--- config.mk ---
export PLATFORM = asap7
export DESIGN_NAME = load_store_unit_flat
export DESIGN_NICKNAME = d
export VERILOG_FILES = /design/src/rtl/load_store_unit_pkg.sv /design/src/rtl/load_store_unit_if.sv /design/src/rtl/load_store_unit_align.sv /design/src/rtl/load_store_unit.sv /design/src/flat_wrapper.sv
export SDC_FILE = /design/constraint.sdc
export NUM_CORES = 1
export LEC_CHECK = 0
export BUFFER_PORTS_ARGS = -buffer_cell BUFx3_ASAP7_75t_R
export CORE_MARGIN = 0.5
export CORE_UTILIZATION = 56
export CORNER = BC
export CTS_CLUSTER_DIAMETER = 10
export DETAILED_ROUTE_END_ITERATION = 8
export PLACE_DENSITY_LB_ADDON = 0.12
export SLEW_MARGIN = 15
export SYNTH_ARGS = -nofsm -noshare
export SYNTH_HDL_FRONTEND = slang
export SYNTH_SLANG_ARGS = --single-unit
--- constraint.sdc ---
# times in ps, capacitances in fF
create_clock -name clk -period 330 [get_ports clk]
set_clock_uncertainty 20 [all_clocks]
set_input_delay 16.5 -clock clk [delete_from_list [all_inputs] [get_ports clk]]
set_output_delay 16.5 -clock clk [all_outputs]
set_load 5 [all_outputs]
--- src/rtl/load_store_unit_pkg.sv ---
// Shared types and helpers for the RV32I load/store unit.
// Holds the funct3 encodings, FSM states and the error-check functions.
package lsu_pkg;

    localparam int LSU_XLEN = 32;

    typedef enum logic [2:0] {
        LSU_B  = 3'b000,
        LSU_H  = 3'b001,
        LSU_W  = 3'b010,
        LSU_BU = 3'b100,
        LSU_HU = 3'b101
    } funct3_e;

    typedef enum logic [1:0] {
        IDLE,
        READ,
        WRITE,
        RESP
    } state_e;

    function automatic logic is_misaligned(
        input logic [2:0] f3,
        input logic [1:0] a
    );
        logic r;
        r = 1'b0;
        case (f3)
            LSU_H, LSU_HU: r = a[0];
            LSU_W:         r = |a;
            default:       r = 1'b0;
        endcase
        return r;
    endfunction

    // Stores only know B/H/W; loads add the unsigned variants.
    function automatic logic is_illegal(
        input logic       we,
        input logic [2:0] f3
    );
        logic r;
        r = 1'b1;
        case (f3)
            LSU_B, LSU_H, LSU_W: r = 1'b0;
            LSU_BU, LSU_HU:      r = we;
            default:             r = 1'b1;
        endcase
        return r;
    endfunction

endpackage

--- src/rtl/load_store_unit_if.sv ---
// Request/response and RAM-side bundle of the load/store unit.
// master: core + RAM side; slave: the load/store unit itself.
interface lsu_if #(
    parameter int ADDR_W = 32
);
    logic              req_valid;
    logic              req_ready;
    logic              req_we;
    logic [2:0]        req_funct3;
    logic [ADDR_W-1:0] req_addr;
    logic [31:0]       req_wdata;
    logic              rsp_valid;
    logic              rsp_ready;
    logic [31:0]       rsp_rdata;
    logic              rsp_err;
    logic              mem_wr_en;
    logic [ADDR_W-1:0] mem_addr;
    logic [31:0]       mem_wdata;
    logic [31:0]       mem_rdata;

    modport master (
        output req_valid, req_we, req_funct3, req_addr, req_wdata,
        output rsp_ready, mem_rdata,
        input  req_ready, rsp_valid, rsp_rdata, rsp_err,
        input  mem_wr_en, mem_addr, mem_wdata
    );

    modport slave (
        input  req_valid, req_we, req_funct3, req_addr, req_wdata,
        input  rsp_ready, mem_rdata,
        output req_ready, rsp_valid, rsp_rdata, rsp_err,
        output mem_wr_en, mem_addr, mem_wdata
    );
endinterface

--- src/rtl/load_store_unit_align.sv ---
// Lane alignment for the load/store unit (purely combinational).
// In: funct3, addr[1:0], old_word, wdata. Out: load_ext, store_merged.
module lsu_align
    import lsu_pkg::*;
(
    input  logic [2:0]  funct3,
    input  logic [1:0]  addr,
    input  logic [31:0] old_word,
    input  logic [31:0] wdata,
    output logic [31:0] load_ext,
    output logic [31:0] store_merged
);

    logic [7:0]  w_byte;
    logic [15:0] w_half;

    always_comb begin
        w_byte = old_word[{addr, 3'b000} +: 8];
        w_half = addr[1] ? old_word[31:16] : old_word[15:0];

        load_ext = '0;
        case (funct3)
            LSU_B:   load_ext = {{24{w_byte[7]}}, w_byte};
            LSU_BU:  load_ext = {24'b0, w_byte};
            LSU_H:   load_ext = {{16{w_half[15]}}, w_half};
            LSU_HU:  load_ext = {16'b0, w_half};
            LSU_W:   load_ext = old_word;
            default: load_ext = '0;
        endcase

        store_merged = old_word;
        case (funct3)
            LSU_B: store_merged[{addr, 3'b000} +: 8] = wdata[7:0];
            LSU_H: begin
                if (addr[1]) store_merged[31:16] = wdata[15:0];
                else         store_merged[15:0]  = wdata[15:0];
            end
            LSU_W:   store_merged = wdata;
            default: store_merged = old_word;
        endcase
    end

endmodule

--- src/rtl/load_store_unit.sv ---
// RV32I load/store unit: turns LB/LH/LW/LBU/LHU/SB/SH/SW into word RAM
// accesses. Ports: clk, reset (async, active-high), bus (lsu_if.slave).
module load_store_unit
    import lsu_pkg::*;
#(
    parameter int ADDR_W = 32,
    parameter int DATA_W = 32
) (
    input  logic   clk,
    input  logic   reset,
    lsu_if.slave   bus
);

    state_e r_state;
    state_e w_next;

    logic              r_we;
    logic [2:0]        r_funct3;
    logic [ADDR_W-1:0] r_addr;
    logic [DATA_W-1:0] r_wdata;
    logic [DATA_W-1:0] r_old;
    logic [DATA_W-1:0] r_rdata;
    logic              r_err;

    logic              w_accept;
    logic              w_bad;
    logic [DATA_W-1:0] w_align_word;
    logic [DATA_W-1:0] w_load_ext;
    logic [DATA_W-1:0] w_store_merged;

    assign w_accept = bus.req_valid && (r_state == IDLE);
    assign w_bad    = is_illegal(bus.req_we, bus.req_funct3) ||
                      is_misaligned(bus.req_funct3, bus.req_addr[1:0]);

    always_ff @(posedge clk or posedge reset) begin
        if (reset) r_state <= IDLE;
        else       r_state <= w_next;
    end

    always_comb begin
        w_next = r_state;
        unique case (r_state)
            IDLE: begin
                if (w_accept) begin
                    if (w_bad)
                        w_next = RESP;
                    else if (bus.req_we && bus.req_funct3 == LSU_W)
                        w_next = WRITE;
                    else
                        w_next = READ;
                end
            end
            READ:    w_next = r_we ? WRITE : RESP;
            WRITE:   w_next = RESP;
            RESP:    if (bus.rsp_ready) w_next = IDLE;
            default: w_next = IDLE;
        endcase
    end

    always_ff @(posedge clk or posedge reset) begin
        if (reset) begin
            r_we     <= 1'b0;
            r_funct3 <= '0;
            r_addr   <= '0;
            r_wdata  <= '0;
            r_old    <= '0;
            r_rdata  <= '0;
            r_err    <= 1'b0;
        end else begin
            if (w_accept) begin
                r_we     <= bus.req_we;
                r_funct3 <= bus.req_funct3;
                r_addr   <= bus.req_addr;
                r_wdata  <= bus.req_wdata;
                r_err    <= w_bad;
                r_rdata  <= '0;
            end
            if (r_state == READ) begin
                r_old   <= bus.mem_rdata;
                r_rdata <= r_we ? '0 : w_load_ext;
            end
            if (r_state == WRITE) r_rdata <= '0;
        end
    end

    // READ extracts straight from the RAM; WRITE merges into the saved word.
    assign w_align_word = (r_state == READ) ? bus.mem_rdata : r_old;

    lsu_align u_align (
        .funct3       (r_funct3),
        .addr         (r_addr[1:0]),
        .old_word     (w_align_word),
        .wdata        (r_wdata),
        .load_ext     (w_load_ext),
        .store_merged (w_store_merged)
    );

    assign bus.req_ready = (r_state == IDLE);
    assign bus.rsp_valid = (r_state == RESP);
    assign bus.rsp_rdata = r_rdata;
    assign bus.rsp_err   = r_err;
    assign bus.mem_wr_en = (r_state == WRITE);
    assign bus.mem_addr  = {r_addr[ADDR_W-1:2], 2'b00};
    assign bus.mem_wdata = w_store_merged;

endmodule

--- src/flat_wrapper.sv ---
// flat-port wrapper written by rule: the top's interface ports become plain ports
module load_store_unit_flat import lsu_pkg::*;
#(
    parameter int ADDR_W = 32,
    parameter int DATA_W = 32
)
  (clk, reset, bus_req_valid, bus_req_we, bus_req_funct3, bus_req_addr, bus_req_wdata, bus_rsp_ready, bus_mem_rdata, bus_req_ready, bus_rsp_valid, bus_rsp_rdata, bus_rsp_err, bus_mem_wr_en, bus_mem_addr, bus_mem_wdata);
  lsu_if #(.ADDR_W(ADDR_W)) bus_i ();
  input  logic clk;
  input  logic reset;
  input wire logic [$bits(bus_i.req_valid)-1:0] bus_req_valid;
  input wire logic [$bits(bus_i.req_we)-1:0] bus_req_we;
  input wire logic [$bits(bus_i.req_funct3)-1:0] bus_req_funct3;
  input wire logic [$bits(bus_i.req_addr)-1:0] bus_req_addr;
  input wire logic [$bits(bus_i.req_wdata)-1:0] bus_req_wdata;
  input wire logic [$bits(bus_i.rsp_ready)-1:0] bus_rsp_ready;
  input wire logic [$bits(bus_i.mem_rdata)-1:0] bus_mem_rdata;
  output wire logic [$bits(bus_i.req_ready)-1:0] bus_req_ready;
  output wire logic [$bits(bus_i.rsp_valid)-1:0] bus_rsp_valid;
  output wire logic [$bits(bus_i.rsp_rdata)-1:0] bus_rsp_rdata;
  output wire logic [$bits(bus_i.rsp_err)-1:0] bus_rsp_err;
  output wire logic [$bits(bus_i.mem_wr_en)-1:0] bus_mem_wr_en;
  output wire logic [$bits(bus_i.mem_addr)-1:0] bus_mem_addr;
  output wire logic [$bits(bus_i.mem_wdata)-1:0] bus_mem_wdata;
  assign bus_i.req_valid = bus_req_valid;
  assign bus_i.req_we = bus_req_we;
  assign bus_i.req_funct3 = bus_req_funct3;
  assign bus_i.req_addr = bus_req_addr;
  assign bus_i.req_wdata = bus_req_wdata;
  assign bus_i.rsp_ready = bus_rsp_ready;
  assign bus_i.mem_rdata = bus_mem_rdata;
  assign bus_req_ready = bus_i.req_ready;
  assign bus_rsp_valid = bus_i.rsp_valid;
  assign bus_rsp_rdata = bus_i.rsp_rdata;
  assign bus_rsp_err = bus_i.rsp_err;
  assign bus_mem_wr_en = bus_i.mem_wr_en;
  assign bus_mem_addr = bus_i.mem_addr;
  assign bus_mem_wdata = bus_i.mem_wdata;
  load_store_unit #(.ADDR_W(ADDR_W), .DATA_W(DATA_W)) u_core (.clk(clk), .reset(reset), .bus(bus_i));
endmodule
==> metrics.md, run 1 <==
| Metric | Value |
|---|---|
| Max-cap violation count | 0 |
| Critical path required time | around 290 ps |
| Switching Share | between 40% and 50% |
| Area of the mapped netlist | 125 um2 |
| Sort of element at the start of the critical path | flop |
| Share of total power in sequential cells | 21.5% |
| Number of vias after detailed routing | 13100 |
| Pin slew with the least headroom to its limit | ~260 ps |
| Total power draw | 5.23 mW |
| Die width | about 16 um |
| Relative max-transition margin | 18.5% |
| Clock tree from TritonCTS | done |
| Register area | between 50 and 60 um2 |
| Remaining global-route overflow | 0 |
| Maximum fanout along the worst path | 17 |
| Number of cells produced by synthesis | 873 |
| Signed area change from the synthesized netlist to the final layout | 46.9% |
| Core region area | between 200 and 250 um2 |
| Violations in the final reports | hold timing |
| Vias per cell | about 7.6 |
| Peak ir drop on the vdd network | roughly 11000 uV |
| Post-synthesis cell type count | 40 |
| Depth of the CTS H-tree | 4 |
| Source-to-sink clock delay at the later pin of the worst-skew pair | 63 ps |
| Hold_ws | -7.51 ps |
| Total of warnings raised by yosys | 1 |
| Minimum period implied by the final worst setup slack | 323 ps |
| Count of antenna-violating nets left after detailed routing | 0 |
| Synthesized area per cell | between 0.1 and 0.15 um2 |
| Internal power of the cells | between 2 and 3 mW |
| Maximum clock insertion buffer count | 2 |
| Layout filler cell count | around 800 |
| Final weighted congestion in routability-driven placement | between 0.6 and 0.7 |
| Ratio of cells with drive above 1 in the final layout | 58.7% |
| Max-slew violation count | 0 |
| Final standard cell utilization of the core | 83.2% |
| Hold Crit Class | input pin to async pin |
| Top achievable clock speed | 3.09 GHz |
| Detailed-route wire length | 4.28 mm |
| CTS buffer count | 17 |
| Post-synth ARST share | 100% |
| Endpoints failing hold | 2 |
| Number of nets in the final layout | 1705 |
| Setup Slack @ Placement | roughly 52 ps |
| Arrival time reported for the critical path endpoint | between 200 and 300 ps |
| Final WS setup | between 6 and 7 ps |
| Combinational fraction of design power | about two thirds |
| Clock power share | approximately 12% |
| Run status | finished, violations left |
| Leakage power total | slightly below 100 nW |
| Unrepaired setup endpoints after global routing | no |
| Net Sw Power | 2.32 mW |
| Number of setup violations in the final report | 0 |
| I/O Pins | approximately 200 |
| DRT Pass-1 Iters | 7 |
| Dominant register cell in the synthesized netlist | DFFASRHQNx1_ASAP7_75t_R |
| Average detailed-routed wire length per instance | 2.48 um |
| Number of placement rows | 55 |
| Setup TNS | 0 ps |
| Sequential element share of the synthesized area | between 40% and 50% |
| #FFs+latches synth | ~140 |
| Post-CTS clock slew at the launch and capture registers of the worst setup and hold paths | 14 ps |
| Drt first-iter violations | about 520 |
| Area used by multi-input combinational logic | roughly 59 um2 |
| Area enclosed by the die boundary | about 250 um2 |
| Wire length of the first global-routing pass | between 5 and 6 mm |
| Overall fraction of global-route tracks in use | 16.8% |
| I/O Buffers | around 200 |
| Critical path capture point type | output pin |
| Buffer cell driving the clock tree root | BUFx4_ASAP7_75t_R |
| Class of the most critical setup path | flop to output pin |
| Power density cells | ~29000 nW/um2 |
| DP Cell Count | 1234 |
| Number of global-route vias before repair | roughly 10000 |
| Number of antenna repair diodes | 0 |
| DPL Wire Length | 2.23 mm |
| Vertical die dimension | ~16 um |
| Initial Utilization | 56.6% |
| TritonCTS Sinks | about 140 |
| Filler-free cell count of the finished design | around 1700 |
| Share of the clock period used by the worst path after layout | a little over nine tenths |
| DRC violations left | 0 |
| Pin count of the biggest net entering global routing | between 100 and 150 |
## cells in the final DEF (no fill, tap or decap), types with 5 or more instances in the layout
| cell | n |
|---|---|
| AO221x1_ASAP7_75t_R | 40 |
| OAI21x1_ASAP7_75t_R | 21 |
| BUFx3_ASAP7_75t_R | 225 |
| AO21x1_ASAP7_75t_R | 113 |
| OA31x2_ASAP7_75t_R | 15 |
| AO32x1_ASAP7_75t_R | 10 |
| OA22x2_ASAP7_75t_R | 7 |
| AND2x4_ASAP7_75t_R | 8 |
| OR3x2_ASAP7_75t_R | 5 |
| AO31x2_ASAP7_75t_R | 16 |
| OA211x2_ASAP7_75t_R | 7 |
| AND3x1_ASAP7_75t_R | 22 |
| AND4x1_ASAP7_75t_R | 6 |
| NAND2x1_ASAP7_75t_R | 19 |
| OR3x1_ASAP7_75t_R | 14 |
| OAI22x1_ASAP7_75t_R | 8 |
| OA21x2_ASAP7_75t_R | 99 |
| BUFx2_ASAP7_75t_R | 453 |
| TIEHIx1_ASAP7_75t_R | 135 |
| AND2x2_ASAP7_75t_R | 29 |
| AO222x2_ASAP7_75t_R | 32 |
| DFFASRHQNx1_ASAP7_75t_R | 135 |
| INVx1_ASAP7_75t_R | 109 |
| BUFx6f_ASAP7_75t_R | 6 |
| NOR2x1_ASAP7_75t_R | 27 |
| BUFx10_ASAP7_75t_R | 16 |
| INVx3_ASAP7_75t_R | 5 |
## layer usage
metal / vias up / share of wire, % / GRT usage [%] / wire length [um]
M5: 4 / 3.9 / 4.11 / 166
M2: 6799 / 26 / 38.2 / 1100
M7: - / 0 / 0 / 0
M6: 0 / 0.023 / 0 / 1
M1: 4420 / - / - / -
M3: 1678 / 53 / 35.7 / 2250
M4: 221 / 18 / 4.03 / 758
## power by group through the flow
stage | registers, mW | clock network (mW) | logic (mW)
after global routing | 1.13 | 0.655 | 3.52
after global placement | 1.12 | 0 | 2.93
after detailed placement | 1.13 | 0 | 2.94
after floorplan | 1.10 | 0 | 2.47
after CTS | 1.11 | 0.634 | 3.23
final | 1.12 | 0.644 | 3.46
## what timing repair did
item                                    CTS  global route
endpoints found under the hold margin   258           185
gates cloned                              0             0
endpoints found under the setup margin   16            16
hold buffers                            254           198
gates resized for setup                   3             1
pin swaps                                 0             0
setup buffers                             0             6
## synthesized netlist by cell type (all sizes together), types with 8 or more instances
cell,n,area [um2]
AND2,37,3.70
AND3,23,2.01
AO21,113,9.89
AO221,40,5.83
AO222,32,5.60
AO31,16,3.73
AO32,10,1.17
BUF,109,9.49
DFFASRHQN,135,51.2
INV,113,5.03
NAND2,22,1.98
NOR2,27,2.36
OA21,99,10.1
OA31,15,3.28
OAI21,21,2.45
OAI22,8,1.17
OR3,19,1.74
## area by class of cell
type / instances / area share (%)
inverters: 113 / 2.77
well taps: 110 / 1.75
repair buffers: 683 / 29.2
clock buffers: 20 / 2.13
multi-input cells: 514 / 32.3
clock inverters: 12 / 0.708
tie cells: 137 / 3.27
flip-flops and latches: 135 / 27.9
## final timing paths
kind | slack [ps] | cells after the start | endpoint | from
max in group asynchronous | 216 | 6 | u_core.r_addr[17]$_DFFE_PP0P_ | reset
setup / recovery | 7 | 6 | bus_mem_wdata[9] | u_core.r_state[0]$_DFFE_PP0P_
min in group clk | 2 | 5 | u_core.r_old[22]$_DFF_PP0_ | bus_mem_rdata[22]
hold reg to reg | 32 | 2 | u_core.r_old[7]$_DFF_PP0_ | u_core.r_old[7]$_DFF_PP0_
hold / removal | -8 | 6 | u_core.r_addr[27]$_DFFE_PP0P_ | reset
setup reg to reg | 40 | 6 | u_core.bus.rsp_rdata[21]$_DFFE_PP0P_ | u_core.r_funct3[1]$_DFFE_PP0P_
## state kept, by name, indices dropped and copies added (netlist names)
signal / count
u_core.bus.rsp_err: 1
u_core.bus.rsp_rdata: 32
u_core.r_addr: 32
u_core.r_funct3: 3
u_core.r_old: 32
u_core.r_state: 2
u_core.r_wdata: 32
u_core.r_we: 1
## worst max-delay path, stage by stage, from the launching register on
cell and delay, ps:
DFFASRHQNx1_ASAP7_75t_R 52, INVx1_ASAP7_75t_R 20, BUFx3_ASAP7_75t_R 28, NAND2x2_ASAP7_75t_R 27
AO21x1_ASAP7_75t_R 31, AO222x2_ASAP7_75t_R 36, BUFx3_ASAP7_75t_R 18
## through the flow
step           hold slack (ps)  area [um2]
3_5_place_dp              7.25         144
5_1_grt                   1.84         183
4_1_cts                  -35.1         168
6_report                 -7.51         183
3_3_place_gp              6.81         144
2_1_floorplan            -8.04         131
## kinds of logic (layout without fill, tap and decap cells)
logic type	after synthesis	in the layout	synth area share, %
AO/OA/AOI/OAI	375	375	37.0
buffers and inverters	222	828	11.6
AND/OR/NAND/NOR	139	139	10.3
flip-flops	135	135	41.0
other	2	137	0.0701
No activity file was read; power rests on OpenSTA's default activity.
==> run 2, diff against run 1 <==
Settings changed: CELL_PAD_IN_SITES_DETAIL_PLACEMENT set to 0, CELL_PAD_IN_SITES_GLOBAL_PLACEMENT set to 1, CORE_UTILIZATION 56 to 45.
==> run 2 against run 1 <==
- the run now ends clean
- first-iteration DRC count is 37% lower
- core utilization is 16 points lower
- wire length is 11% lower
==> metrics.md, run 2 (synthesis gave the netlist of run 1 again) <==
| Metric | Value |
|---|---|
| Run status | complete, no violations (was finished, violations left) |
| Endpoints failing hold | 0 (was 2) |
| Critical path capture point type | output pin (unchanged) |
| Combinational fraction of design power | 65.6% (was 66.2%) |
| Drt first-iter violations | 326 (was 519) |
| Pin slew with the least headroom to its limit | 181 ps (was 261 ps) |
| Buffer cell driving the clock tree root | BUFx4_ASAP7_75t_R (unchanged) |
| I/O Buffers | 201 (unchanged) |
| Unrepaired setup endpoints after global routing | no (unchanged) |
| Number of nets in the final layout | 1705 (unchanged) |
| Minimum period implied by the final worst setup slack | 323 ps (about the same) |
| Pin count of the biggest net entering global routing | 64 (was 136) |
| Depth of the CTS H-tree | 4 (unchanged) |
| Remaining global-route overflow | 0 (unchanged) |
| Signed area change from the synthesized netlist to the final layout | 47.6% (was 46.9%) |
| Max layer used | M5 (was M6) |
| Core region area | 273 um2 (was 221 um2) |
| Number of setup violations in the final report | 0 (unchanged) |
| Number of placement rows | 61 (was 55) |
| Peak ir drop on the vdd network | 11300 uV (was 11200 uV) |
| Overall fraction of global-route tracks in use | 13.6% (was 16.8%) |
| Die width | 17.7 um (was 15.9 um) |
| Area used by multi-input combinational logic | 59.1 um2 (was 59.2 um2) |
| Final standard cell utilization of the core | 67.5% (was 83.2%) |
| Layout filler cell count | 1383 (was 798) |
| DRT Pass-1 Iters | 4 (was 7) |
| Hold Crit Class | input pin to async pin (unchanged) |
| Critical path required time | 294 ps (about the same) |
| Class of the most critical setup path | flop to output pin (unchanged) |
| Maximum clock insertion buffer count | 2 (unchanged) |
| Area enclosed by the die boundary | 312 um2 (was 254 um2) |
| Vias per cell | 7.02 (was 7.61) |
| Routed wl M4 | 417 um (was 758 um) |
| Power density cells | 27900 nW/um2 (was 28500 nW/um2) |
| Average detailed-routed wire length per instance | 2.20 um (was 2.48 um) |
| R2r setup slk | 49 ps (was 40 ps) |
| Share of the clock period used by the worst path after layout | 98.0% (was 97.9%) |
| Detailed-route wire length | 3.82 mm (was 4.28 mm) |
| Max-cap violation count | 0 (unchanged) |
| Maximum fanout along the worst path | 9 (was 17) |
| Clock power share | 12.6% (was 12.3%) |
| Most common cell after layout, fill and taps aside | BUFx2_ASAP7_75t_R (unchanged) |
| Number of cells upsized or downsized after cts | 0 (was 3) |
| Relative max-transition margin | 43.4% (was 18.5%) |
| Reg2Reg Depth | 6 (unchanged) |
| Switching Share | 43.6% (was 44.4%) |
| TritonCTS Sinks | 135 (unchanged) |
| Total M3 wirelength after detailed routing | 1.99 mm (was 2.25 mm) |
| DPL Wire Length | 2.38 mm (was 2.23 mm) |
| Clock tree from TritonCTS | done (unchanged) |
| Top achievable clock speed | 3.09 GHz (about the same) |
| Arrival time reported for the critical path endpoint | 287 ps (about the same) |
| Share of total power in sequential cells | 21.7% (was 21.5%) |
| Setup TNS | 0 ps (unchanged) |
| Sort of element at the start of the critical path | flop (unchanged) |
| Crit path from | u_core.r_funct3[0]$_DFFE_PP0P_ (was u_core.r_state[0]$_DFFE_PP0P_) |
| Initial Utilization | 45.7% (was 56.6%) |
| CTS buffer count | 17 (unchanged) |
| Most frequent cells in the layout | BUFx2_ASAP7_75t_R, BUFx3_ASAP7_75t_R, DFFASRHQNx1_ASAP7_75t_R, TIEHIx1_ASAP7_75t_R, AO21x1_ASAP7_75t_R (unchanged) |
| Register area | 51.2 um2 (unchanged) |
| Wl on M2 | 1.33 mm (was 1.10 mm) |
| Final weighted congestion in routability-driven placement | 0.587 (was 0.618) |
| Count of antenna-violating nets left after detailed routing | 0 (unchanged) |
| Number of antenna repair diodes | 0 (unchanged) |
| Source-to-sink clock delay at the later pin of the worst-skew pair | 66 ps (was 63 ps) |
| Net Sw Power | 2.24 mW (was 2.32 mW) |
| DRC violations left | 0 (unchanged) |
| Max-slew violation count | 0 (unchanged) |
| Wire length of the first global-routing pass | 5.27 mm (was 5.26 mm) |
| Number of global-route vias before repair | 9988 (was 10200) |
| Internal power of the cells | 2.90 mW (was 2.91 mW) |
| Vertical die dimension | 17.7 um (was 15.9 um) |
| Critical register-to-register path startpoint | u_core.r_funct3[0]$_DFFE_PP0P_ (was u_core.r_funct3[1]$_DFFE_PP0P_) |
| I/O Pins | 204 (unchanged) |
| Endpoint of the most critical register-to-register path | u_core.bus.rsp_rdata[23]$_DFFE_PP0P_ (was u_core.bus.rsp_rdata[21]$_DFFE_PP0P_) |
| Ratio of cells with drive above 1 in the final layout | 58.6% (was 58.7%) |
| Leakage power total | 98.6 nW (was 98.9 nW) |
| Post-CTS clock slew at the launch and capture registers of the worst setup and hold paths | 14 ps (about the same) |
| Number of vias after detailed routing | 12200 (was 13100) |
run 2: layout make-up:
cell class              instances  area share (%)
inverters                     113            2.75
tie cells                     137            3.25
flip-flops and latches        135            27.8
clock inverters                13            1.16
well taps                     122            1.93
repair buffers                683            29.0
clock buffers                  19            2.05
multi-input cells             514            32.1
run 2: per-layer routing:
| layer | up-vias | track usage, % |
|---|---|---|
| M1 | 4420 | - |
| M2 | 6630 | 32.7 |
| M3 | 991 | 28.4 |
| M4 | 138 | 2.88 |
| M5 | 0 | 2.53 |
| M6 | 0 | 0 |
| M7 | - | 0 |
run 2: how the worst max path moves through the flow:
stage / end
detailed placement: u_core.bus.rsp_rdata[17]$_DFFE_PP0P_
global route: bus_mem_wdata[28]
finish: bus_mem_wdata[30]
global placement: u_core.bus.rsp_rdata[23]$_DFFE_PP0P_
CTS: bus_mem_wdata[24]
floorplan: u_core.bus.rsp_err$_DFFE_PP0P_
run 2: timing repair:
item	4_1_cts	5_1_grt
setup buffers	0	4
setup endpoints to repair	0	3
endpoints found under the hold margin	179	115
hold buffers	256	199
run 2: power groups by stage:
stage	combinational (mW)	clock, mW	sequential, mW
after CTS	3.24	0.651	1.12
after global placement	2.95	0	1.13
after global routing	3.47	0.668	1.13
final	3.37	0.649	1.12
after detailed placement	2.95	0	1.13
after floorplan	2.47	0	1.10
run 2: critical path, stage by stage, from the launching register on:
cell	delay, ps
DFFASRHQNx1_ASAP7_75t_R	73
INVx6_ASAP7_75t_R	17
AND3x1_ASAP7_75t_R	33
NAND2x1_ASAP7_75t_R	34
OAI22x1_ASAP7_75t_R	19
AO221x1_ASAP7_75t_R	22
BUFx3_ASAP7_75t_R	19
run 2: per-stage QoR:
step	total power [mW]	cells	setup WS, ps	hold slack, ps	cell area [um2]
2_1_floorplan	3.56	1008	41.8	-8.04	131
3_3_place_gp	4.07	1245	61.6	6.83	145
3_5_place_dp	4.08	1245	61.3	6.98	145
4_1_cts	5.00	1533	1.08	-35.1	169
5_1_grt	5.27	1736	0.687	0.382	184
6_report	5.14	1736	6.72	0.643	184
==> run 3, diff against run 2 <==
Settings changed: REMOVE_ABC_BUFFERS set to 1.
==> run 3 against run 2 <==
- die area stayed put
- critical path type unchanged
- via count is 1.2% higher
- sequential share of layout area hardly changed
- largest cell class unchanged
- critical endpoint is now bus_mem_wdata[29]
==> metrics.md, run 3 (synthesis gave the netlist of run 1 again) <==
| Metric | Value |
|---|---|
| Relative max-transition margin | 34.6% (was 43.4%) |
| Switching Share | 43.9% (was 43.6%) |
| Number of buffers and inverters on the critical path | 3 (was 2) |
| Area enclosed by the die boundary | 312 um2 (unchanged) |
| Die width | 17.7 um (unchanged) |
| Pin count of the biggest net entering global routing | 55 (was 64) |
| Layout filler cell count | 1415 (was 1383) |
| Maximum clock insertion buffer count | 2 (unchanged) |
| Drt first-iter violations | 399 (was 326) |
| Count of antenna-violating nets left after detailed routing | 0 (unchanged) |
| Setup Slack @ Placement | 51.1 ps (was 61.3 ps) |
| Depth of the CTS H-tree | 4 (unchanged) |
| Number of antenna repair diodes | 0 (unchanged) |
| Clock power share | 12.6% (about the same) |
| Internal power of the cells | 2.90 mW (about the same) |
| Critical path's slowest cell | DFFASRHQNx1_ASAP7_75t_R (unchanged) |
| Most frequent cells in the layout | BUFx2_ASAP7_75t_R, BUFx3_ASAP7_75t_R, DFFASRHQNx1_ASAP7_75t_R, TIEHIx1_ASAP7_75t_R, AO21x1_ASAP7_75t_R (unchanged) |
| CTS buffer count | 17 (unchanged) |
| Power density cells | 28000 nW/um2 (was 27900 nW/um2) |
| Area used by multi-input combinational logic | 59.2 um2 (was 59.1 um2) |
| Hold Crit Class | input pin to flop (was input pin to async pin) |
| Wire length of the first global-routing pass | 5.45 mm (was 5.27 mm) |
| Vertical die dimension | 17.7 um (unchanged) |
| Hold_ws | 0.384 ps (was 0.643 ps) |
| Top Family by Delay on Critical Path | buffers and inverters (was flip-flops) |
| Final standard cell utilization of the core | 67.5% (about the same) |
| Number of global-route vias before repair | 10200 (was 9988) |
| Filler-free cell count of the finished design | 1732 (was 1736) |
| Number of placement rows | 61 (unchanged) |
| Net Sw Power | 2.27 mW (was 2.24 mW) |
| Leakage power total | 98.8 nW (was 98.6 nW) |
| Buffer cell driving the clock tree root | BUFx4_ASAP7_75t_R (unchanged) |
| Share of the clock period used by the worst path after layout | 97.6% (was 98.0%) |
| Signed area change from the synthesized netlist to the final layout | 47.6% (about the same) |
| Slowest Stage Delay on Critical Path | 48 ps (was 73 ps) |
| Class of the most critical setup path | flop to output pin (unchanged) |
| DP Cell Count | 1248 (was 1245) |
| DPL Wire Length | 2.48 mm (was 2.38 mm) |
| I/O Pins | 204 (unchanged) |
| Detailed-route wire length | 3.97 mm (was 3.82 mm) |
| Clock tree from TritonCTS | done (unchanged) |
| Combinational fraction of design power | 66.0% (was 65.6%) |
| Overall fraction of global-route tracks in use | 14.3% (was 13.6%) |
| Maximum fanout along the worst path | 21 (was 9) |
| Most common cell after layout, fill and taps aside | BUFx2_ASAP7_75t_R (unchanged) |
| Average detailed-routed wire length per instance | 2.29 um (was 2.20 um) |
| Number of setup violations in the final report | 0 (unchanged) |
| TritonCTS Sinks | 135 (unchanged) |
| Top achievable clock speed | 3.10 GHz (was 3.09 GHz) |
| Critical path required time | 294 ps (about the same) |
| Source-to-sink clock delay at the later pin of the worst-skew pair | 63 ps (was 66 ps) |
| Final weighted congestion in routability-driven placement | 0.585 (was 0.587) |
| I/O Buffers | 201 (unchanged) |
| Post-CTS clock slew at the launch and capture registers of the worst setup and hold paths | 13 ps (was 14 ps) |
| Vias per cell | 7.12 (was 7.02) |
| Unrepaired setup endpoints after global routing | no (unchanged) |
| Final WS setup | 7.77 ps (was 6.72 ps) |
| Arrival time reported for the critical path endpoint | 286 ps (was 287 ps) |
| Run status | complete, no violations (unchanged) |
| Endpoints failing hold | 0 (unchanged) |
| Share of total power in sequential cells | 21.4% (was 21.7%) |
| Minimum period implied by the final worst setup slack | 322 ps (was 323 ps) |
| Number of vias after detailed routing | 12300 (was 12200) |
| Max-cap violation count | 0 (unchanged) |
| Peak ir drop on the vdd network | 9590 uV (was 11300 uV) |
| Pin slew with the least headroom to its limit | 209 ps (was 181 ps) |
| Ratio of cells with drive above 1 in the final layout | 58.6% (about the same) |
| DRC violations left | 0 (unchanged) |
| Register area | 51.2 um2 (unchanged) |
| Sort of element at the start of the critical path | flop (unchanged) |
| Initial Utilization | 45.7% (unchanged) |
| Remaining global-route overflow | 0 (unchanged) |
| Critical path capture point type | output pin (unchanged) |
| Max-slew violation count | 0 (unchanged) |
| Core region area | 273 um2 (unchanged) |
| Number of nets in the final layout | 1701 (was 1705) |
| DRT Pass-1 Iters | 4 (unchanged) |
| CP cell instances | INVx3, BUFx6f, OR3x1, AND2x2, AO21x1, AO221x1, BUFx3 (was INVx6, AND3x1, NAND2x1, OAI22x1, AO221x1, BUFx3) |
| Total power draw | 5.16 mW (was 5.14 mW) |
-- run 3: area by class of cell --
cell class,count,share of cell area [%]
flip-flops and latches,135,27.8
clock inverters,13,1.17
tie cells,137,3.25
repair buffers,679,28.9
clock buffers,19,2.05
well taps,122,1.93
multi-input cells,514,32.1
inverters,113,2.75
-- run 3: through the flow --
step                      area [um2]  setup TNS, ps
after detailed placement         145              0
after global routing             184              0
after CTS                        170              0
after floorplan                  121         -10823
final                            184              0
after global placement           145              0
-- run 3: tightest hold or removal path, cell delays in order --
cell                delay [ps]
BUFx2_ASAP7_75t_R           10
BUFx2_ASAP7_75t_R           12
BUFx3_ASAP7_75t_R           11
BUFx2_ASAP7_75t_R           15
OA21x2_ASAP7_75t_R          17
BUFx2_ASAP7_75t_R           12
-- run 3: power groups by stage --
stage / registers (mW) / logic, mW / clock network [mW]
6_report: 1.10 / 3.41 / 0.652
3_5_place_dp: 1.12 / 2.99 / 0
3_3_place_gp: 1.12 / 2.99 / 0
4_1_cts: 1.10 / 3.29 / 0.653
2_1_floorplan: 1.16 / 2.12 / 0
5_1_grt: 1.12 / 3.51 / 0.671
-- run 3: timing repair --
action                                  CTS  global route
endpoints found under the hold margin   183           112
gates resized for setup                   1             3
endpoints found under the setup margin   16            15
setup buffers                             1             3
hold buffers                            259           189
cloned                                    0             0
-- run 3: worst paths after layout --
check / startpoint / endpoint / slack [ps] / cells past startpoint
max reg2reg: u_core.r_state[1]$_DFFE_PP0P_ / u_core.bus.rsp_rdata[16]$_DFFE_PP0P_ / 33 / 7
max: u_core.r_state[1]$_DFFE_PP0P_ / bus_mem_wdata[29] / 8 / 7
min in group asynchronous: reset / u_core.r_addr[26]$_DFFE_PP0P_ / 12 / 7
max in group asynchronous: reset / u_core.r_wdata[19]$_DFFE_PP0P_ / 194 / 7
min: bus_req_funct3[2] / u_core.r_funct3[2]$_DFFE_PP0P_ / 0.4 / 6
min reg2reg: u_core.bus.rsp_err$_DFFE_PP0P_ / u_core.bus.rsp_err$_DFFE_PP0P_ / 29 / 2
-- run 3: layer usage --
layer | wire length, um | GRT usage (%) | vias to the layer above
M1 | - | - | 4412
M2 | 1300 | 33.6 | 6731
M3 | 2040 | 29.7 | 1056
M4 | 531 | 3.89 | 127
M5 | 92 | 2.73 | 2
M6 | 3 | 0 | 0
M7 | 0 | 0 | -
